--- config.mk ---
export PLATFORM = asap7
export DESIGN_NAME = sc_microsequencer
export DESIGN_NICKNAME = d
export VERILOG_FILES = /design/src/rtl/sc_microsequencer.sv
export SDC_FILE = /design/constraint.sdc
export NUM_CORES = 1
export LEC_CHECK = 0
export BUFFER_PORTS_ARGS = -buffer_cell BUFx4_ASAP7_75t_R
export CORE_ASPECT_RATIO = 0.9
export CORE_MARGIN = 2
export CORE_UTILIZATION = 30
export CORNER = TC
export DETAILED_ROUTE_END_ITERATION = 10
export SYNTH_ARGS = -nofsm -noshare
export SYNTH_HDL_FRONTEND = slang
export SYNTH_SLANG_ARGS = --single-unit
--- constraint.sdc ---
# times in ps, capacitances in fF
create_clock -name SC_MICROSEQUENCER_CLOCK_50 -period 540 [get_ports SC_MICROSEQUENCER_CLOCK_50]
set_input_delay 162 -clock SC_MICROSEQUENCER_CLOCK_50 [delete_from_list [all_inputs] [get_ports SC_MICROSEQUENCER_CLOCK_50]]
set_output_delay 162 -clock SC_MICROSEQUENCER_CLOCK_50 [all_outputs]
set_load 1 [all_outputs]
--- src/rtl/sc_microsequencer.sv ---
// Microcode sequencer for uDATAPATH: steps a loadable control-word program,
// branching on the datapath's active-low flags, with a start/done host handshake.
module sc_microsequencer #(
    parameter int unsigned DATAWIDTH_DECODER_SELECTION    = 3,
    parameter int unsigned DATAWIDTH_MUX_SELECTION        = 3,
    parameter int unsigned DATAWIDTH_ALU_SELECTION        = 4,
    parameter int unsigned DATAWIDTH_REGSHIFTER_SELECTION = 2,
    parameter int unsigned UPROG_ADDR_WIDTH               = 4,
    parameter int unsigned UWORD_WIDTH                    = 32,
    parameter logic [DATAWIDTH_DECODER_SELECTION-1:0] DECODER_NOP = 3'b111,
    parameter int unsigned MAX_STEPS                      = 255
) (
    input  logic                                      SC_MICROSEQUENCER_CLOCK_50,
    input  logic                                      SC_MICROSEQUENCER_RESET_InHigh,
    input  logic                                      SC_MICROSEQUENCER_start_In,
    input  logic [UPROG_ADDR_WIDTH-1:0]               SC_MICROSEQUENCER_startaddr_InBUS,
    input  logic                                      SC_MICROSEQUENCER_wren_In,
    input  logic [UPROG_ADDR_WIDTH-1:0]               SC_MICROSEQUENCER_wraddr_InBUS,
    input  logic [UWORD_WIDTH-1:0]                    SC_MICROSEQUENCER_wrdata_InBUS,
    input  logic                                      SC_MICROSEQUENCER_overflow_InLow,
    input  logic                                      SC_MICROSEQUENCER_carry_InLow,
    input  logic                                      SC_MICROSEQUENCER_negative_InLow,
    input  logic                                      SC_MICROSEQUENCER_zero_InLow,
    output logic [DATAWIDTH_DECODER_SELECTION-1:0]    SC_MICROSEQUENCER_decoderclearselection_OutBUS,
    output logic [DATAWIDTH_DECODER_SELECTION-1:0]    SC_MICROSEQUENCER_decoderloadselection_OutBUS,
    output logic [DATAWIDTH_MUX_SELECTION-1:0]        SC_MICROSEQUENCER_muxselectionBUSA_OutBUS,
    output logic [DATAWIDTH_MUX_SELECTION-1:0]        SC_MICROSEQUENCER_muxselectionBUSB_OutBUS,
    output logic [DATAWIDTH_ALU_SELECTION-1:0]        SC_MICROSEQUENCER_aluselection_OutBUS,
    output logic                                      SC_MICROSEQUENCER_regSHIFTERclear_OutLow,
    output logic                                      SC_MICROSEQUENCER_regSHIFTERload_OutLow,
    output logic [DATAWIDTH_REGSHIFTER_SELECTION-1:0] SC_MICROSEQUENCER_regSHIFTERshiftselection_OutLow,
    output logic                                      SC_MICROSEQUENCER_busy_Out,
    output logic                                      SC_MICROSEQUENCER_done_Out,
    output logic                                      SC_MICROSEQUENCER_error_Out,
    output logic [UPROG_ADDR_WIDTH-1:0]               SC_MICROSEQUENCER_pc_OutBUS
);

    localparam int unsigned AW     = UPROG_ADDR_WIDTH;
    localparam int unsigned UW     = UWORD_WIDTH;
    localparam int unsigned DEPTH  = 1 << AW;
    localparam int unsigned FW     = 28;
    localparam int unsigned STEP_W = $clog2(MAX_STEPS + 1);
    localparam int unsigned DEC_W  = DATAWIDTH_DECODER_SELECTION;
    localparam int unsigned MUX_W  = DATAWIDTH_MUX_SELECTION;
    localparam int unsigned ALU_W  = DATAWIDTH_ALU_SELECTION;
    localparam int unsigned SH_W   = DATAWIDTH_REGSHIFTER_SELECTION;

    localparam logic [1:0] ST_IDLE  = 2'd0;
    localparam logic [1:0] ST_FETCH = 2'd1;
    localparam logic [1:0] ST_EXEC  = 2'd2;
    localparam logic [1:0] ST_DONE  = 2'd3;

    localparam logic [2:0] COND_NEVER  = 3'b000;
    localparam logic [2:0] COND_ALWAYS = 3'b001;
    localparam logic [2:0] COND_Z_SET  = 3'b010;
    localparam logic [2:0] COND_Z_CLR  = 3'b011;
    localparam logic [2:0] COND_C_SET  = 3'b100;
    localparam logic [2:0] COND_V_SET  = 3'b101;
    localparam logic [2:0] COND_N_SET  = 3'b110;
    localparam logic [2:0] COND_N_CLR  = 3'b111;

    logic [1:0]        state_q, state_d;
    logic [AW-1:0]     pc_q, pc_d;
    logic [STEP_W-1:0] step_q, step_d;
    logic              error_q, error_d;

    logic [FW-1:0]     mem [DEPTH];
    logic [FW-1:0]     word_q;

    logic              wr_en_c;
    logic              rd_en_c;
    logic              taken_c;
    logic              unused_reserved;

    logic [2:0]        w_clr, w_ld, w_muxa, w_muxb, w_cond;
    logic [3:0]        w_alu, w_target;
    logic              w_shclr_n, w_shld_n, w_end;
    logic [1:0]        w_shsel;

    // Bits above the control-word layout are reserved and never stored.
    assign unused_reserved = ^SC_MICROSEQUENCER_wrdata_InBUS[UW-1:FW];

    assign wr_en_c = SC_MICROSEQUENCER_wren_In && (state_q == ST_IDLE);
    assign rd_en_c = (state_q == ST_FETCH);

    // Program RAM: writes only in IDLE, synchronous read during FETCH.
    always_ff @(posedge SC_MICROSEQUENCER_CLOCK_50) begin
        if (wr_en_c) begin
            mem[SC_MICROSEQUENCER_wraddr_InBUS] <= SC_MICROSEQUENCER_wrdata_InBUS[FW-1:0];
        end
        if (rd_en_c) begin
            word_q <= mem[pc_q];
        end
    end

    assign w_clr     = word_q[27:25];
    assign w_ld      = word_q[24:22];
    assign w_muxa    = word_q[21:19];
    assign w_muxb    = word_q[18:16];
    assign w_alu     = word_q[15:12];
    assign w_shclr_n = word_q[11];
    assign w_shld_n  = word_q[10];
    assign w_shsel   = word_q[9:8];
    assign w_cond    = word_q[7:5];
    assign w_target  = word_q[4:1];
    assign w_end     = word_q[0];

    // Flags are only looked at for the data-dependent conditions.
    always_comb begin
        taken_c = 1'b0;
        case (w_cond)
            COND_NEVER:  taken_c = 1'b0;
            COND_ALWAYS: taken_c = 1'b1;
            COND_Z_SET:  taken_c = ~SC_MICROSEQUENCER_zero_InLow;
            COND_Z_CLR:  taken_c =  SC_MICROSEQUENCER_zero_InLow;
            COND_C_SET:  taken_c = ~SC_MICROSEQUENCER_carry_InLow;
            COND_V_SET:  taken_c = ~SC_MICROSEQUENCER_overflow_InLow;
            COND_N_SET:  taken_c = ~SC_MICROSEQUENCER_negative_InLow;
            COND_N_CLR:  taken_c =  SC_MICROSEQUENCER_negative_InLow;
            default:     taken_c = 1'b0;
        endcase
    end

    always_ff @(posedge SC_MICROSEQUENCER_CLOCK_50 or posedge SC_MICROSEQUENCER_RESET_InHigh) begin
        if (SC_MICROSEQUENCER_RESET_InHigh) begin
            state_q <= ST_IDLE;
            pc_q    <= '0;
            step_q  <= '0;
            error_q <= 1'b0;
        end else begin
            state_q <= state_d;
            pc_q    <= pc_d;
            step_q  <= step_d;
            error_q <= error_d;
        end
    end

    always_comb begin
        state_d = state_q;
        pc_d    = pc_q;
        step_d  = step_q;
        error_d = error_q;
        case (state_q)
            ST_IDLE: begin
                if (SC_MICROSEQUENCER_start_In) begin
                    pc_d    = SC_MICROSEQUENCER_startaddr_InBUS;
                    step_d  = '0;
                    error_d = 1'b0;
                    state_d = ST_FETCH;
                end
            end
            ST_FETCH: state_d = ST_EXEC;
            ST_EXEC: begin
                if (w_end) begin
                    state_d = ST_DONE;
                end else if (step_q == STEP_W'(MAX_STEPS - 1)) begin
                    error_d = 1'b1;
                    state_d = ST_DONE;
                end else begin
                    pc_d    = taken_c ? AW'(w_target) : pc_q + AW'(1);
                    step_d  = step_q + STEP_W'(1);
                    state_d = ST_FETCH;
                end
            end
            ST_DONE: state_d = ST_IDLE;
            default: state_d = ST_IDLE;
        endcase
    end

    // Control word reaches the datapath only during EXEC; NOP otherwise.
    always_comb begin
        SC_MICROSEQUENCER_decoderclearselection_OutBUS    = DECODER_NOP;
        SC_MICROSEQUENCER_decoderloadselection_OutBUS     = DECODER_NOP;
        SC_MICROSEQUENCER_muxselectionBUSA_OutBUS         = '0;
        SC_MICROSEQUENCER_muxselectionBUSB_OutBUS         = '0;
        SC_MICROSEQUENCER_aluselection_OutBUS             = '0;
        SC_MICROSEQUENCER_regSHIFTERclear_OutLow          = 1'b1;
        SC_MICROSEQUENCER_regSHIFTERload_OutLow           = 1'b1;
        SC_MICROSEQUENCER_regSHIFTERshiftselection_OutLow = '0;
        if (state_q == ST_EXEC) begin
            SC_MICROSEQUENCER_decoderclearselection_OutBUS    = DEC_W'(w_clr);
            SC_MICROSEQUENCER_decoderloadselection_OutBUS     = DEC_W'(w_ld);
            SC_MICROSEQUENCER_muxselectionBUSA_OutBUS         = MUX_W'(w_muxa);
            SC_MICROSEQUENCER_muxselectionBUSB_OutBUS         = MUX_W'(w_muxb);
            SC_MICROSEQUENCER_aluselection_OutBUS             = ALU_W'(w_alu);
            SC_MICROSEQUENCER_regSHIFTERclear_OutLow          = w_shclr_n;
            SC_MICROSEQUENCER_regSHIFTERload_OutLow           = w_shld_n;
            SC_MICROSEQUENCER_regSHIFTERshiftselection_OutLow = SH_W'(w_shsel);
        end
    end

    assign SC_MICROSEQUENCER_busy_Out  = (state_q == ST_FETCH) || (state_q == ST_EXEC);
    assign SC_MICROSEQUENCER_done_Out  = (state_q == ST_DONE);
    assign SC_MICROSEQUENCER_error_Out = error_q;
    assign SC_MICROSEQUENCER_pc_OutBUS = pc_q;

endmodule
After elaboration in Yosys (flattened, before gate mapping)

Memories as Yosys holds them, arrays and structs flattened. A register that Yosys moved wholly into a read port is not among the register bits.
Cells that the tools add are included.

Flip-flop bits (word level): 15
Bits in writable memories: 448
Output and inout port bits: 27
Memories: 1

Add/subtract/negate cells: 2
Eq/ne operators: 15
Muxes and demuxes: 28
Bitwise operators: 4
Reductions and logical operators: 7

Memories:

| name | depth | bits a word | read ports | clocked after memory_dff | wr ports | RTL line | text |
|---|---|---|---|---|---|---|---|
| mem  | 16    | 28          | 1          | 1                        | 1        | 67       | `logic [FW-1:0] mem [DEPTH];` |

Operators by type and width:

| operator                                                         | number |
|---|---|
| 8-bit two-way mux                                                | 3 |
| 4-bit two-way mux                                                | 5 |
| 8-bit one-hot mux with 2 select lines                            | 1 |
| 3-bit == test (second input constant)                            | 4 |
| 3-bit two-way mux                                                | 4 |
| 8-bit by 1-bit adder with 8-bit output (second input constant)   | 1 |
| 8-bit == test (second input constant)                            | 1 |
| 2-bit two-way mux                                                | 4 |
| 2-bit != test (second input constant)                            | 4 |
| 1-bit one-hot mux with 8 select lines                            | 1 |
| 2-bit one-hot mux with 4 select lines                            | 1 |
| 4-bit one-hot mux with 2 select lines                            | 1 |
| 4-bit AND reduction                                              | 2 |
| 1-bit two-way mux                                                | 7 |
| 3-bit by 2-bit == test with 1-bit output (second input constant) | 2 |
| 4-bit by 1-bit adder with 4-bit output (second input constant)   | 1 |
| 2-bit == test (second input constant)                            | 2 |
| 1-bit NOT                                                        | 4 |
| 3-bit by 1-bit == test with 1-bit output (second input constant) | 1 |
| 3-bit zero test                                                  | 1 |
| 2-bit by 1-bit == test with 1-bit output (second input constant) | 1 |
| 2-bit zero test                                                  | 1 |
| 1-bit one-hot mux with 2 select lines                            | 1 |
| 2-bit nonzero test                                               | 1 |
| 2 further kinds                                                  | 2 |

Logic depth before layout (Yosys ltp)

Gate-level depths: netlist (run 1).

Depth in word-level cells: 6
Gate-level depth with buffers: 9
Gate-level depth less buffers: 6

Worst setup path after synthesis (run 1)

No wires, ideal clock.

Path kind: in2reg
Start: input SC_MICROSEQUENCER_wraddr_InBUS[1]
End: memory mem[13][10]
Library setup time: 20.0 ps
Data arrival time: 332.7 ps
Required time: 520.0 ps
Path slack: 187.3 ps
Cell stages on the path: 6
Path buffers: 2
Cells stage by stage: INVx1 -> AND5x1 -> AND3x1 -> BUFx3 -> BUFx2 -> AO21x1

RTL lines:

| item        | RTL line | text |
|---|---|---|
| from (decl) | 18       | `input logic [UPROG_ADDR_WIDTH-1:0] SC_MICROSEQUENCER_wraddr_InBUS,` |
| to (decl)   | 67       |  |

Straight into the memory's write port.

Final worst setup path (run 1)

Start: register state_q[0]
End: output SC_MICROSEQUENCER_muxselectionBUSB_OutBUS[1]

Cells in the longest elaborated chain, start to end: 2

RTL lines:

| item                   | RTL line | text |
|---|---|---|
| from (decl)            | 62       | `logic [1:0] state_q, state_d;` |
| from (signal assigned) | 131      | `state_q <= state_d;` |
| 2-bit == test          | 180      | `if (state_q == ST_EXEC) begin` |
| 3-bit two-way mux      | 180      |  |
| to (decl)              | 27       | `output logic [DATAWIDTH_MUX_SELECTION-1:0] SC_MICROSEQUENCER_muxselectionBUSB_OutBUS,` |

Every way passes these cells.

==> impl_metrics.json, run 1 <==
{
  "multi_input_area_um2": 143,
  "synth_top_area_share_pct": 45.3,
  "cts_root_buffer": "BUFx8",
  "cellLeakagePower_nw": 255,
  "ctsResizeCount": 0,
  "first_pass_iters": 4,
  "synth_seq_area_share_pct": 47.2,
  "synth_warnings": 1,
  "wirelength_um": 7440,
  "dpl.hpwl_um": 4480,
  "final_hold_viol_count": 0,
  "synth-seq-cells": 491,
  "nets": 2253,
  "p_per_area_mw_per_mm2": 16700,
  "grt_setup_unrepaired": "no",
  "cts_max_level": 1,
  "syn_inst": 2253,
  "tightestPinTransition_ps": 275,
  "critPathRequiredTime_ps": 378,
  "grt_pass1_wl_um": 10800,
  "slew_headroom_pct": 14.2,
  "finalSetupTns_ps": 0,
  "filler_cell_count": 4224,
  "first_iter_violations": 438,
  "clkLatencyLatePin_ps": 101,
  "syn-cell-area_um2": 306,
  "end_kind": "primary output",
  "core_area_mm2": 0.00101,
  "cts_buffers": 27,
  "critPathArrivalTime_ps": 357,
  "wl_per_cell_um": 2.97,
  "hold_buffers": 0,
  "fin_skew_ps": 12.2,
  "fp.dieW_um": 37.7,
  "cts_max_path_buffers": 3,
  "diodes": 0,
  "postRouteAntennaNets": 0,
  "hold_class": "flop to flop",
  "cp_max_fo": 12,
  "die-height_um": 34.3,
  "drc": 0,
  "drv_cap": 0,
  "max_freq_mhz": 1930,
  "dieArea_mm2": 0.00129,
  "synthDominantAreaCellType": "DFFHQNx1",
  "area_delta_synth_final_pct": 5.72,
  "min_period_over_period_pct": 96.1,
  "start_util_pct": 30.4,
  "ir_drop_mv": 6.42,
  "postCtsSetupRepairBufs": 0,
  "routabilityCongestion": 0.542,
  "avgSynthCellArea_um2": 0.136,
  "cts_tree": "done",
  "cp-start-kind": "flop",
  "vias_per_cell": 8.18,
  "ff_latch_area_um2": 144,
  "synth_cell_types": 37,
  "num_vias": 20471,
  "dp_cells": 2454,
  "synth_area_leaders": "DFFHQNx1, AO21x1, NOR2x1",
  "report.final.slew_viol_count": 0,
  "overflow": 0,
  "clk_pin_slew_ps": 20,
  "finalSetupViolCount": 0,
  "outcome": "finished, final reports clean",
  "track_usage_pct": 6.57,
  "whs_ps": 62.9,
  "io-pin-count": 75,
  "first_global_vias": 18205,
  "final_cell_count_no_fill": 2503,
  "layout-drive-gt1-share_pct": 14.5,
  "grt_max_degree": 105,
  "min_period_ps": 519,
  "std_cell_rows": 111,
  "numClockSinks": 491,
  "io_buffers": 70,
  "critPathKind": "flop to primary output"
}
## state kept, by name, summed over array words and instances, names as in the netlist
name,cells
SC_MICROSEQUENCER_pc_OutBUS,4
state_q,2
mem,448
step_q,8
word_q,28
SC_MICROSEQUENCER_error_Out,1
## Yosys cell counts
library cell / number
AO21x1: 655
NOR2x1: 494
DFFHQNx1: 476
BUFx2: 156
AND2x2: 122
AO221x1: 122
AND3x1: 39
AO32x1: 28
BUFx3: 28
INVx1: 20
BUFx4f: 17
NAND2x1: 16
DFFASRHQNx1: 15
BUFx6f: 13
OA21x2: 6
OR3x1: 6
AND5x1: 4
OAI21x1: 4
OR2x2: 4
OA211x2: 3
XNOR2x2: 3
XOR2x2: 3
INVx2: 2
OA222x2: 2
OAI22x1: 2
OR5x1: 2
AND2x4: 1
AND4x1: 1
AO21x2: 1
AO22x1: 1
AOI211x1: 1
AOI21x1: 1
INVx3: 1
NAND2x2: 1
OR4x1: 1
OR5x2: 1
TIEHIx1: 1
## cell families after synthesis
family	share of synthesized area (%)
and+or+nand+nor	19.9
xor gates and xnor gates	0.314
DFF	47.2
other	0.0143
buffers and inverters	6.13
AOI/OAI and AO/OA	26.4
## layout make-up
class / count / share of cell area [%]
inverters: 23 / 0.333
flip-flops and latches: 491 / 44.6
multi-input cells: 1524 / 44.1
tie cells: 15 / 0.203
clock buffers: 43 / 4.04
clock inverters: 6 / 0.284
repair buffers: 123 / 3.86
well taps: 278 / 2.51
## worst paths after layout
path / startpoint / end / slack, ps / depth (start not counted)
max: state_q[0]$_DFFE_PP0P_ / SC_MICROSEQUENCER_muxselectionBUSB_OutBUS[1] / 21 / 5
min: word_q[4]$_DFFE_PP_ / SC_MICROSEQUENCER_pc_OutBUS[3]$_DFFE_PP0P_ / 63 / 2
max reg2reg: SC_MICROSEQUENCER_pc_OutBUS[1]$_DFFE_PP0P_ / word_q[19]$_DFFE_PP_ / 113 / 6
min reg2reg: word_q[4]$_DFFE_PP_ / SC_MICROSEQUENCER_pc_OutBUS[3]$_DFFE_PP0P_ / 63 / 2
max in group asynchronous: SC_MICROSEQUENCER_RESET_InHigh / SC_MICROSEQUENCER_pc_OutBUS[0]$_DFFE_PP0P_ / 408 / 2
min in group asynchronous: SC_MICROSEQUENCER_RESET_InHigh / state_q[1]$_DFFE_PP0P_ / 99 / 2
## report_power, final
part           internal, W  total [W]  switching, W
combinational      0.00113    0.00203      0.000903
clock             0.000526   0.000920      0.000394
sequential         0.00208    0.00246      0.000380
total              0.00373    0.00541       0.00168
## stage by stage
stage	setup WS (ps)	utilization [%]	power, W	cell area (um^2)
final	21.1	32.1	0.00541	324
after detailed placement	96.7	30.8	0.00451	310
after global routing	3.89	32.1	0.00557	324
after global placement	100	30.8	0.00448	310
after floorplan	187	-	0.00424	307
after CTS	10.4	32.1	0.00541	324
## layout by cell type, fill, tap and decap left out, types with 3 or more instances in the layout
cell	netlist	routed
BUFx4	0	70
OR3x1	6	6
NOR2x1	494	494
BUFx3	28	42
AND2x2	122	122
XOR2x2	3	3
BUFx8	0	3
BUFx6f	13	10
BUFx24	0	9
OA211x2	3	3
AND5x1	4	4
OAI21x1	4	4
INVx2	2	3
XNOR2x2	3	3
TIEHIx1	1	15
OR2x2	4	4
BUFx4f	17	6
INVx1	20	19
AND3x1	39	39
BUFx16f	0	24
OA21x2	6	6
AO32x1	28	28
NAND2x1	16	16
DFFHQNx1	476	476
AO21x1	655	655
AO221x1	122	122
INVx3	1	3
DFFASRHQNx1	15	15
## critical path, cell delays in order (launching register included)
cell	delay, ps
DFFASRHQNx1	56
BUFx3	31
NAND2x1	66
BUFx3	51
NOR2x1	18
BUFx4	29
## routing by layer
metal,wire length [um],track usage [%],vias up
M2,3070,15.7,11593
M6,8,0.0748,0
M1,-,-,7637
M7,0,0,-
M5,129,0.917,4
M4,680,1.68,125
M3,3550,13.5,1112
(Power assumes the default switching activity.)
==> inputs of run 2 (changes only) <==
--- a/config.mk
+++ b/config.mk
@@ -8,7 +8,7 @@
 export BUFFER_PORTS_ARGS = -buffer_cell BUFx4_ASAP7_75t_R
 export CORE_ASPECT_RATIO = 0.9
 export CORE_MARGIN = 2
-export CORE_UTILIZATION = 30
+export CORE_UTILIZATION = 40
 export CORNER = TC
 export DETAILED_ROUTE_END_ITERATION = 10
 export SYNTH_ARGS = -nofsm -noshare
==> impl_metrics.json, run 2 (synthesis results as in run 1) <==
{
  "outcome": "finished, final reports clean",
  "hold_class": "flop to flop",
  "io-pin-count": 75,
  "area_delta_synth_final_pct": 4.51,
  "p_sw_w": 0.00166,
  "p_sw_share_pct": 31.4,
  "first_pass_iters": 5,
  "first_global_vias": 18031,
  "critPathArrivalTime_ps": 350,
  "ir_drop_mv": 4.92,
  "final_cell_mix": "AO21x1, NOR2x1, DFFHQNx1",
  "fin_util_pct": 42.4,
  "p_clk_share_pct": 15.1,
  "dpl.hpwl_um": 4270,
  "overflow": 0,
  "wl_per_cell_um": 2.97,
  "cts_buffers": 27,
  "postRouteAntennaNets": 0,
  "report.final.slew_viol_count": 0,
  "finalSetupViolCount": 0,
  "tightestPinTransition_ps": 257,
  "slew_headroom_pct": 19.7,
  "final_hold_viol_count": 0,
  "diodes": 0,
  "min_period_ps": 512,
  "cts_max_path_buffers": 3,
  "finalSetupTns_ps": 0,
  "regMostFlops": "mem",
  "critPathKind": "flop to primary output",
  "critPathRequiredTime_ps": 378,
  "seq_power_share_pct": 46.7,
  "drv_cap": 0,
  "reg.largest.list": "mem (448), word_q (28), step_q (8)",
  "fin_skew_ps": 10.3,
  "std_cell_rows": 96,
  "io_buffers": 70,
  "max_freq_mhz": 1950,
  "die-height_um": 30.2,
  "p_per_area_mw_per_mm2": 16500,
  "grt_pass1_wl_um": 10700,
  "num_vias": 20261,
  "drc": 0,
  "start_util_pct": 40.6,
  "largest_reg_flops": 448,
  "layout_commonest_cell": "AO21x1",
  "dieArea_mm2": 0.00100,
  "core_area_um2": 754,
  "grt_setup_unrepaired": "no",
  "end_kind": "primary output",
  "stdcell_area_um2": 320,
  "intPower_w": 0.00362,
  "dpl_cell_area_um2": 308,
  "cp_max_fo": 11,
  "nets": 2251,
  "wirelength_um": 7320,
  "track_usage_pct": 8.35,
  "min_period_over_period_pct": 94.8,
  "whs_ps": 63.5,
  "fp.dieW_um": 33.2,
  "comb_power_share_pct": 38.2,
  "numClockSinks": 491,
  "routabilityCongestion": 0.551,
  "cp-start-kind": "flop",
  "vias_per_cell": 8.22,
  "clkLatencyLatePin_ps": 98,
  "grt_max_degree": 59,
  "layout-drive-gt1-share_pct": 14.5,
  "first_iter_violations": 589,
  "cts_max_level": 1,
  "clk_pin_slew_ps": 17,
  "cts_tree": "done",
  "cellLeakagePower_nw": 250,
  "cts_root_buffer": "BUFx8"
}
run 2: layer usage:
| metal | track usage (%) | part of all wire, % | wire length, um | up-vias |
|---|---|---|---|---|
| M1 | - | - | - | 7633 |
| M2 | 20.5 | 41 | 3000 | 11359 |
| M3 | 16.7 | 47 | 3440 | 1147 |
| M4 | 2.35 | 10 | 762 | 122 |
| M5 | 1.08 | 1.6 | 115 | 0 |
| M6 | 0 | 0 | 0 | 0 |
| M7 | 0 | 0 | 0 | - |
run 2: per-stage QoR:
stage               setup slack (ps)  power [W]  instances
detailed placement              59.3    0.00450       2412
CTS                             5.52    0.00528       2461
global route                    15.0    0.00544       2464
global placement                63.9    0.00447       2412
finish                          28.1    0.00528       2464
floorplan                        187    0.00424       2267
run 2: path summary, 6_finish.rpt:
path	from	cells past startpoint	to	slack (ps)
setup / recovery	state_q[1]$_DFFE_PP0P_	4	SC_MICROSEQUENCER_regSHIFTERclear_OutLow	28
hold / removal	word_q[4]$_DFFE_PP_	2	SC_MICROSEQUENCER_pc_OutBUS[3]$_DFFE_PP0P_	63
setup reg to reg	SC_MICROSEQUENCER_pc_OutBUS[1]$_DFFE_PP0P_	6	word_q[27]$_DFFE_PP_	91
hold reg to reg	word_q[4]$_DFFE_PP_	2	SC_MICROSEQUENCER_pc_OutBUS[3]$_DFFE_PP0P_	63
max in group asynchronous	SC_MICROSEQUENCER_RESET_InHigh	2	step_q[2]$_DFFE_PP0P_	412
min in group asynchronous	SC_MICROSEQUENCER_RESET_InHigh	2	step_q[6]$_DFFE_PP0P_	98
run 2: repair_timing:
item,in CTS,in global routing
hold buffers,0,0
setup endpoints to repair,13,1
gates resized for setup,1,0
setup buffers,0,3
run 2: power groups by stage:
| stage | sequential [W] | combinational (W) | clock, W |
|---|---|---|---|
| 3_3_place_gp | 0.00249 | 0.00198 | 0 |
| 2_1_floorplan | 0.00245 | 0.00179 | 0 |
| 6_report | 0.00247 | 0.00202 | 0.000798 |
| 4_1_cts | 0.00247 | 0.00201 | 0.000806 |
| 3_5_place_dp | 0.00250 | 0.00200 | 0 |
| 5_1_grt | 0.00249 | 0.00212 | 0.000834 |
run 2: cell type report:
| type | count | area (um^2) |
|---|---|---|
| fill | 3418 | 435 |
| sequential | 491 | 144 |
| inverter | 23 | 1.08 |
| tie | 15 | 0.656 |
| clock inverter | 8 | 0.875 |
| multi-input combinational | 1524 | 143 |
| clock buffer | 41 | 10.7 |
| tap | 241 | 7.03 |
| timing repair buffer | 121 | 12.2 |
run 2: critical path, cell delays in order (launching register included):
cell and delay [ps]:
DFFASRHQNx1 95, INVx2 30, AND2x2 61, NAND2x1 25, BUFx4 34
==> inputs of run 3 (changes only) <==
--- a/config.mk
+++ b/config.mk
@@ -5,6 +5,7 @@
 export SDC_FILE = /design/constraint.sdc
 export NUM_CORES = 1
 export LEC_CHECK = 0
+export ABC_AREA = 1
 export BUFFER_PORTS_ARGS = -buffer_cell BUFx4_ASAP7_75t_R
 export CORE_ASPECT_RATIO = 0.9
 export CORE_MARGIN = 2
==> impl_metrics.json, run 3 <==
{
  "outcome": "finished with violations",
  "violations": "max-slew violations",
  "p_sw_share_pct": 40.7,
  "track_usage_pct": 7.90,
  "first_pass_iters": 4,
  "min_period_over_period_pct": 92.3,
  "grt_setup_unrepaired": "no",
  "cp-start-kind": "flop",
  "synth_top_area_share_pct": 37.0,
  "ys.flop_type": "DFFHQNx1",
  "cellLeakagePower_nw": 306,
  "cp_slowest_stage_delay_ps": 74,
  "core_area_um2": 931,
  "synth_top_cells_by_count": "OAI21x1, NAND2x1, DFFHQNx1",
  "numClockSinks": 491,
  "r2r_start": "state_q[1]$_DFFE_PP0P_",
  "final_cell_mix": "OAI21x1, NAND2x1, DFFHQNx1",
  "fp.dieW_um": 36.3,
  "regMostFlops": "mem",
  "end_kind": "primary output",
  "ff2ff_setup_slack_ps": 104,
  "num_vias": 22588,
  "synth_cell_types": 29,
  "first_global_vias": 20959,
  "finalSetupViolCount": 0,
  "cp_max_fo": 22,
  "syn_inst": 2702,
  "critPathRequiredTime_ps": 378,
  "dpl.hpwl_um": 5050,
  "endpoint": "SC_MICROSEQUENCER_aluselection_OutBUS[3]",
  "avgSynthCellArea_um2": 0.139,
  "cts_root_buffer": "BUFx8",
  "largest_reg_flops": 448,
  "crit_cells": 4,
  "fin_skew_ps": 12.9,
  "io_buffers": 70,
  "comb_power_share_pct": 40.8,
  "critPathKind": "flop to primary output",
  "ys_async_sr_fraction_pct": 3.05,
  "io-pin-count": 75,
  "cts_tree": "done",
  "start_util_pct": 40.3,
  "crit_chain": "NAND2x1, BUFx4, NOR2x1, BUFx4",
  "p_per_area_mw_per_mm2": 15100,
  "cts_max_level": 1,
  "report.final.slew_viol_count": 23,
  "layout-drive-gt1-share_pct": 8.33,
  "synth_warnings": 1,
  "grt_max_degree": 121,
  "drc": 0,
  "std_cell_rows": 107,
  "p_total_w": 0.00574,
  "syn-cell-area_um2": 376,
  "wirelength_um": 7970,
  "hold_buffers": 0,
  "routabilityCongestion": 0.534,
  "layout_commonest_cell": "OAI21x1",
  "synth-seq-cells": 491,
  "grt_pass1_wl_um": 12100,
  "critPathArrivalTime_ps": 336,
  "finalSetupTns_ps": 0,
  "min_period_ps": 498,
  "intPower_w": 0.00340,
  "cp-startpoint": "state_q[0]$_DFFE_PP0P_",
  "slew_headroom_pct": -3.22,
  "nets": 2658,
  "area_delta_synth_final_pct": 1.05,
  "synthDominantAreaCellType": "DFFHQNx1",
  "critPathSlowestCell": "DFFASRHQNx1",
  "crit_path_frequent_cell": "BUFx4",
  "final_hold_viol_count": 0,
  "drv_cap": 0,
  "vias_per_cell": 7.80,
  "reg.largest.list": "mem (448), word_q (28), step_q (8)",
  "p_sw_w": 0.00234,
  "reg2reg_to": "mem[11][14]$_DFFE_PP_",
  "p_clk_share_pct": 14.1,
  "synth_most_common_cell": "OAI21x1",
  "postRouteAntennaNets": 0,
  "clkLatencyLatePin_ps": 102,
  "die-height_um": 33.1,
  "clk_pin_slew_ps": 22,
  "critPathBufInv": 2,
  "overflow": 0,
  "diodes": 0,
  "wl_per_cell_um": 2.75,
  "tightestPinTransition_ps": 330,
  "hold_class": "flop to flop",
  "rr_worst_depth": 7,
  "cts_max_path_buffers": 3,
  "max_freq_mhz": 2010,
  "dieArea_mm2": 0.00120,
  "ir_drop_mv": 8.02,
  "synth_area_leaders": "DFFHQNx1, OAI21x1, NAND2x1",
  "critPathTopFamily": "buffers and inverters",
  "cts_buffers": 27,
  "first_iter_violations": 306,
  "seq_power_share_pct": 45.1,
  "synth_seq_area_share_pct": 38.5
}
run 3: what timing repair did:
| action | in CTS | in global routing |
|---|---|---|
| resized for setup | 2 | 0 |
| setup buffers | 0 | 3 |
| setup endpoints to repair | 7 | 1 |
| pin swaps | 0 | 0 |
run 3: cell families after synthesis:
family	Yosys count	share of synthesized area [%]
AOI/OAI and AO/OA	1049	32.1
xor gates and xnor gates	5	0.214
buffers and inverters	460	10.5
DFF	491	38.5
other	1	0.0116
and+or+nand+nor	696	18.7
run 3: worst min-delay path by stage:
stage,endpoint,cells after the start,startpoint,slack [ps]
global route,mem[2][5]$_DFFE_PP_,1,mem[2][5]$_DFFE_PP_,52
floorplan,mem[6][15]$_DFFE_PP_,1,mem[6][15]$_DFFE_PP_,49
finish,mem[6][3]$_DFFE_PP_,1,mem[6][3]$_DFFE_PP_,51
detailed placement,mem[6][3]$_DFFE_PP_,1,mem[6][3]$_DFFE_PP_,51
global placement,mem[6][4]$_DFFE_PP_,1,mem[6][4]$_DFFE_PP_,51
CTS,mem[6][3]$_DFFE_PP_,1,mem[6][3]$_DFFE_PP_,51
run 3: final cells by class:
type	instances	area, um^2
clock buffers	38	10.5
clock inverters	10	1.08
fillers	4401	552
inverters	196	8.85
multi-input cells	1750	192
flip-flops and latches	491	144
well taps	268	7.81
tie cells	15	0.656
repair buffers	129	14.5
run 3: metrics by stage:
stage | area (um^2) | hold slack, ps | util, % | std cells | worst slack (ps)
3_3_place_gp | 368 | 50.8 | 39.5 | 2846 | 93.7
3_5_place_dp | 368 | 51.4 | 39.5 | 2846 | 91.5
5_1_grt | 380 | 52.4 | 40.7 | 2897 | 22.2
2_1_floorplan | 376 | 49.4 | - | 2716 | 171
6_report | 380 | 50.8 | 40.7 | 2897 | 41.8
4_1_cts | 379 | 51.3 | 40.7 | 2894 | 3.56
run 3: power by group through the flow:
stage | Sequential (W) | Combinational [W] | Clock, W
6_report | 0.00259 | 0.00234 | 0.000810
2_1_floorplan | 0.00257 | 0.00213 | 0
5_1_grt | 0.00263 | 0.00248 | 0.000850
3_5_place_dp | 0.00264 | 0.00234 | 0
3_3_place_gp | 0.00262 | 0.00232 | 0
4_1_cts | 0.00260 | 0.00235 | 0.000819
run 3: metal layers:
metal	up-vias	wire length (um)	GRT usage, %
M1	8646	-	-
M2	13114	3290	18.9
M3	738	4020	16.7
M4	90	477	1.34
M5	0	187	1.20
M6	0	0	0
M7	-	0	0
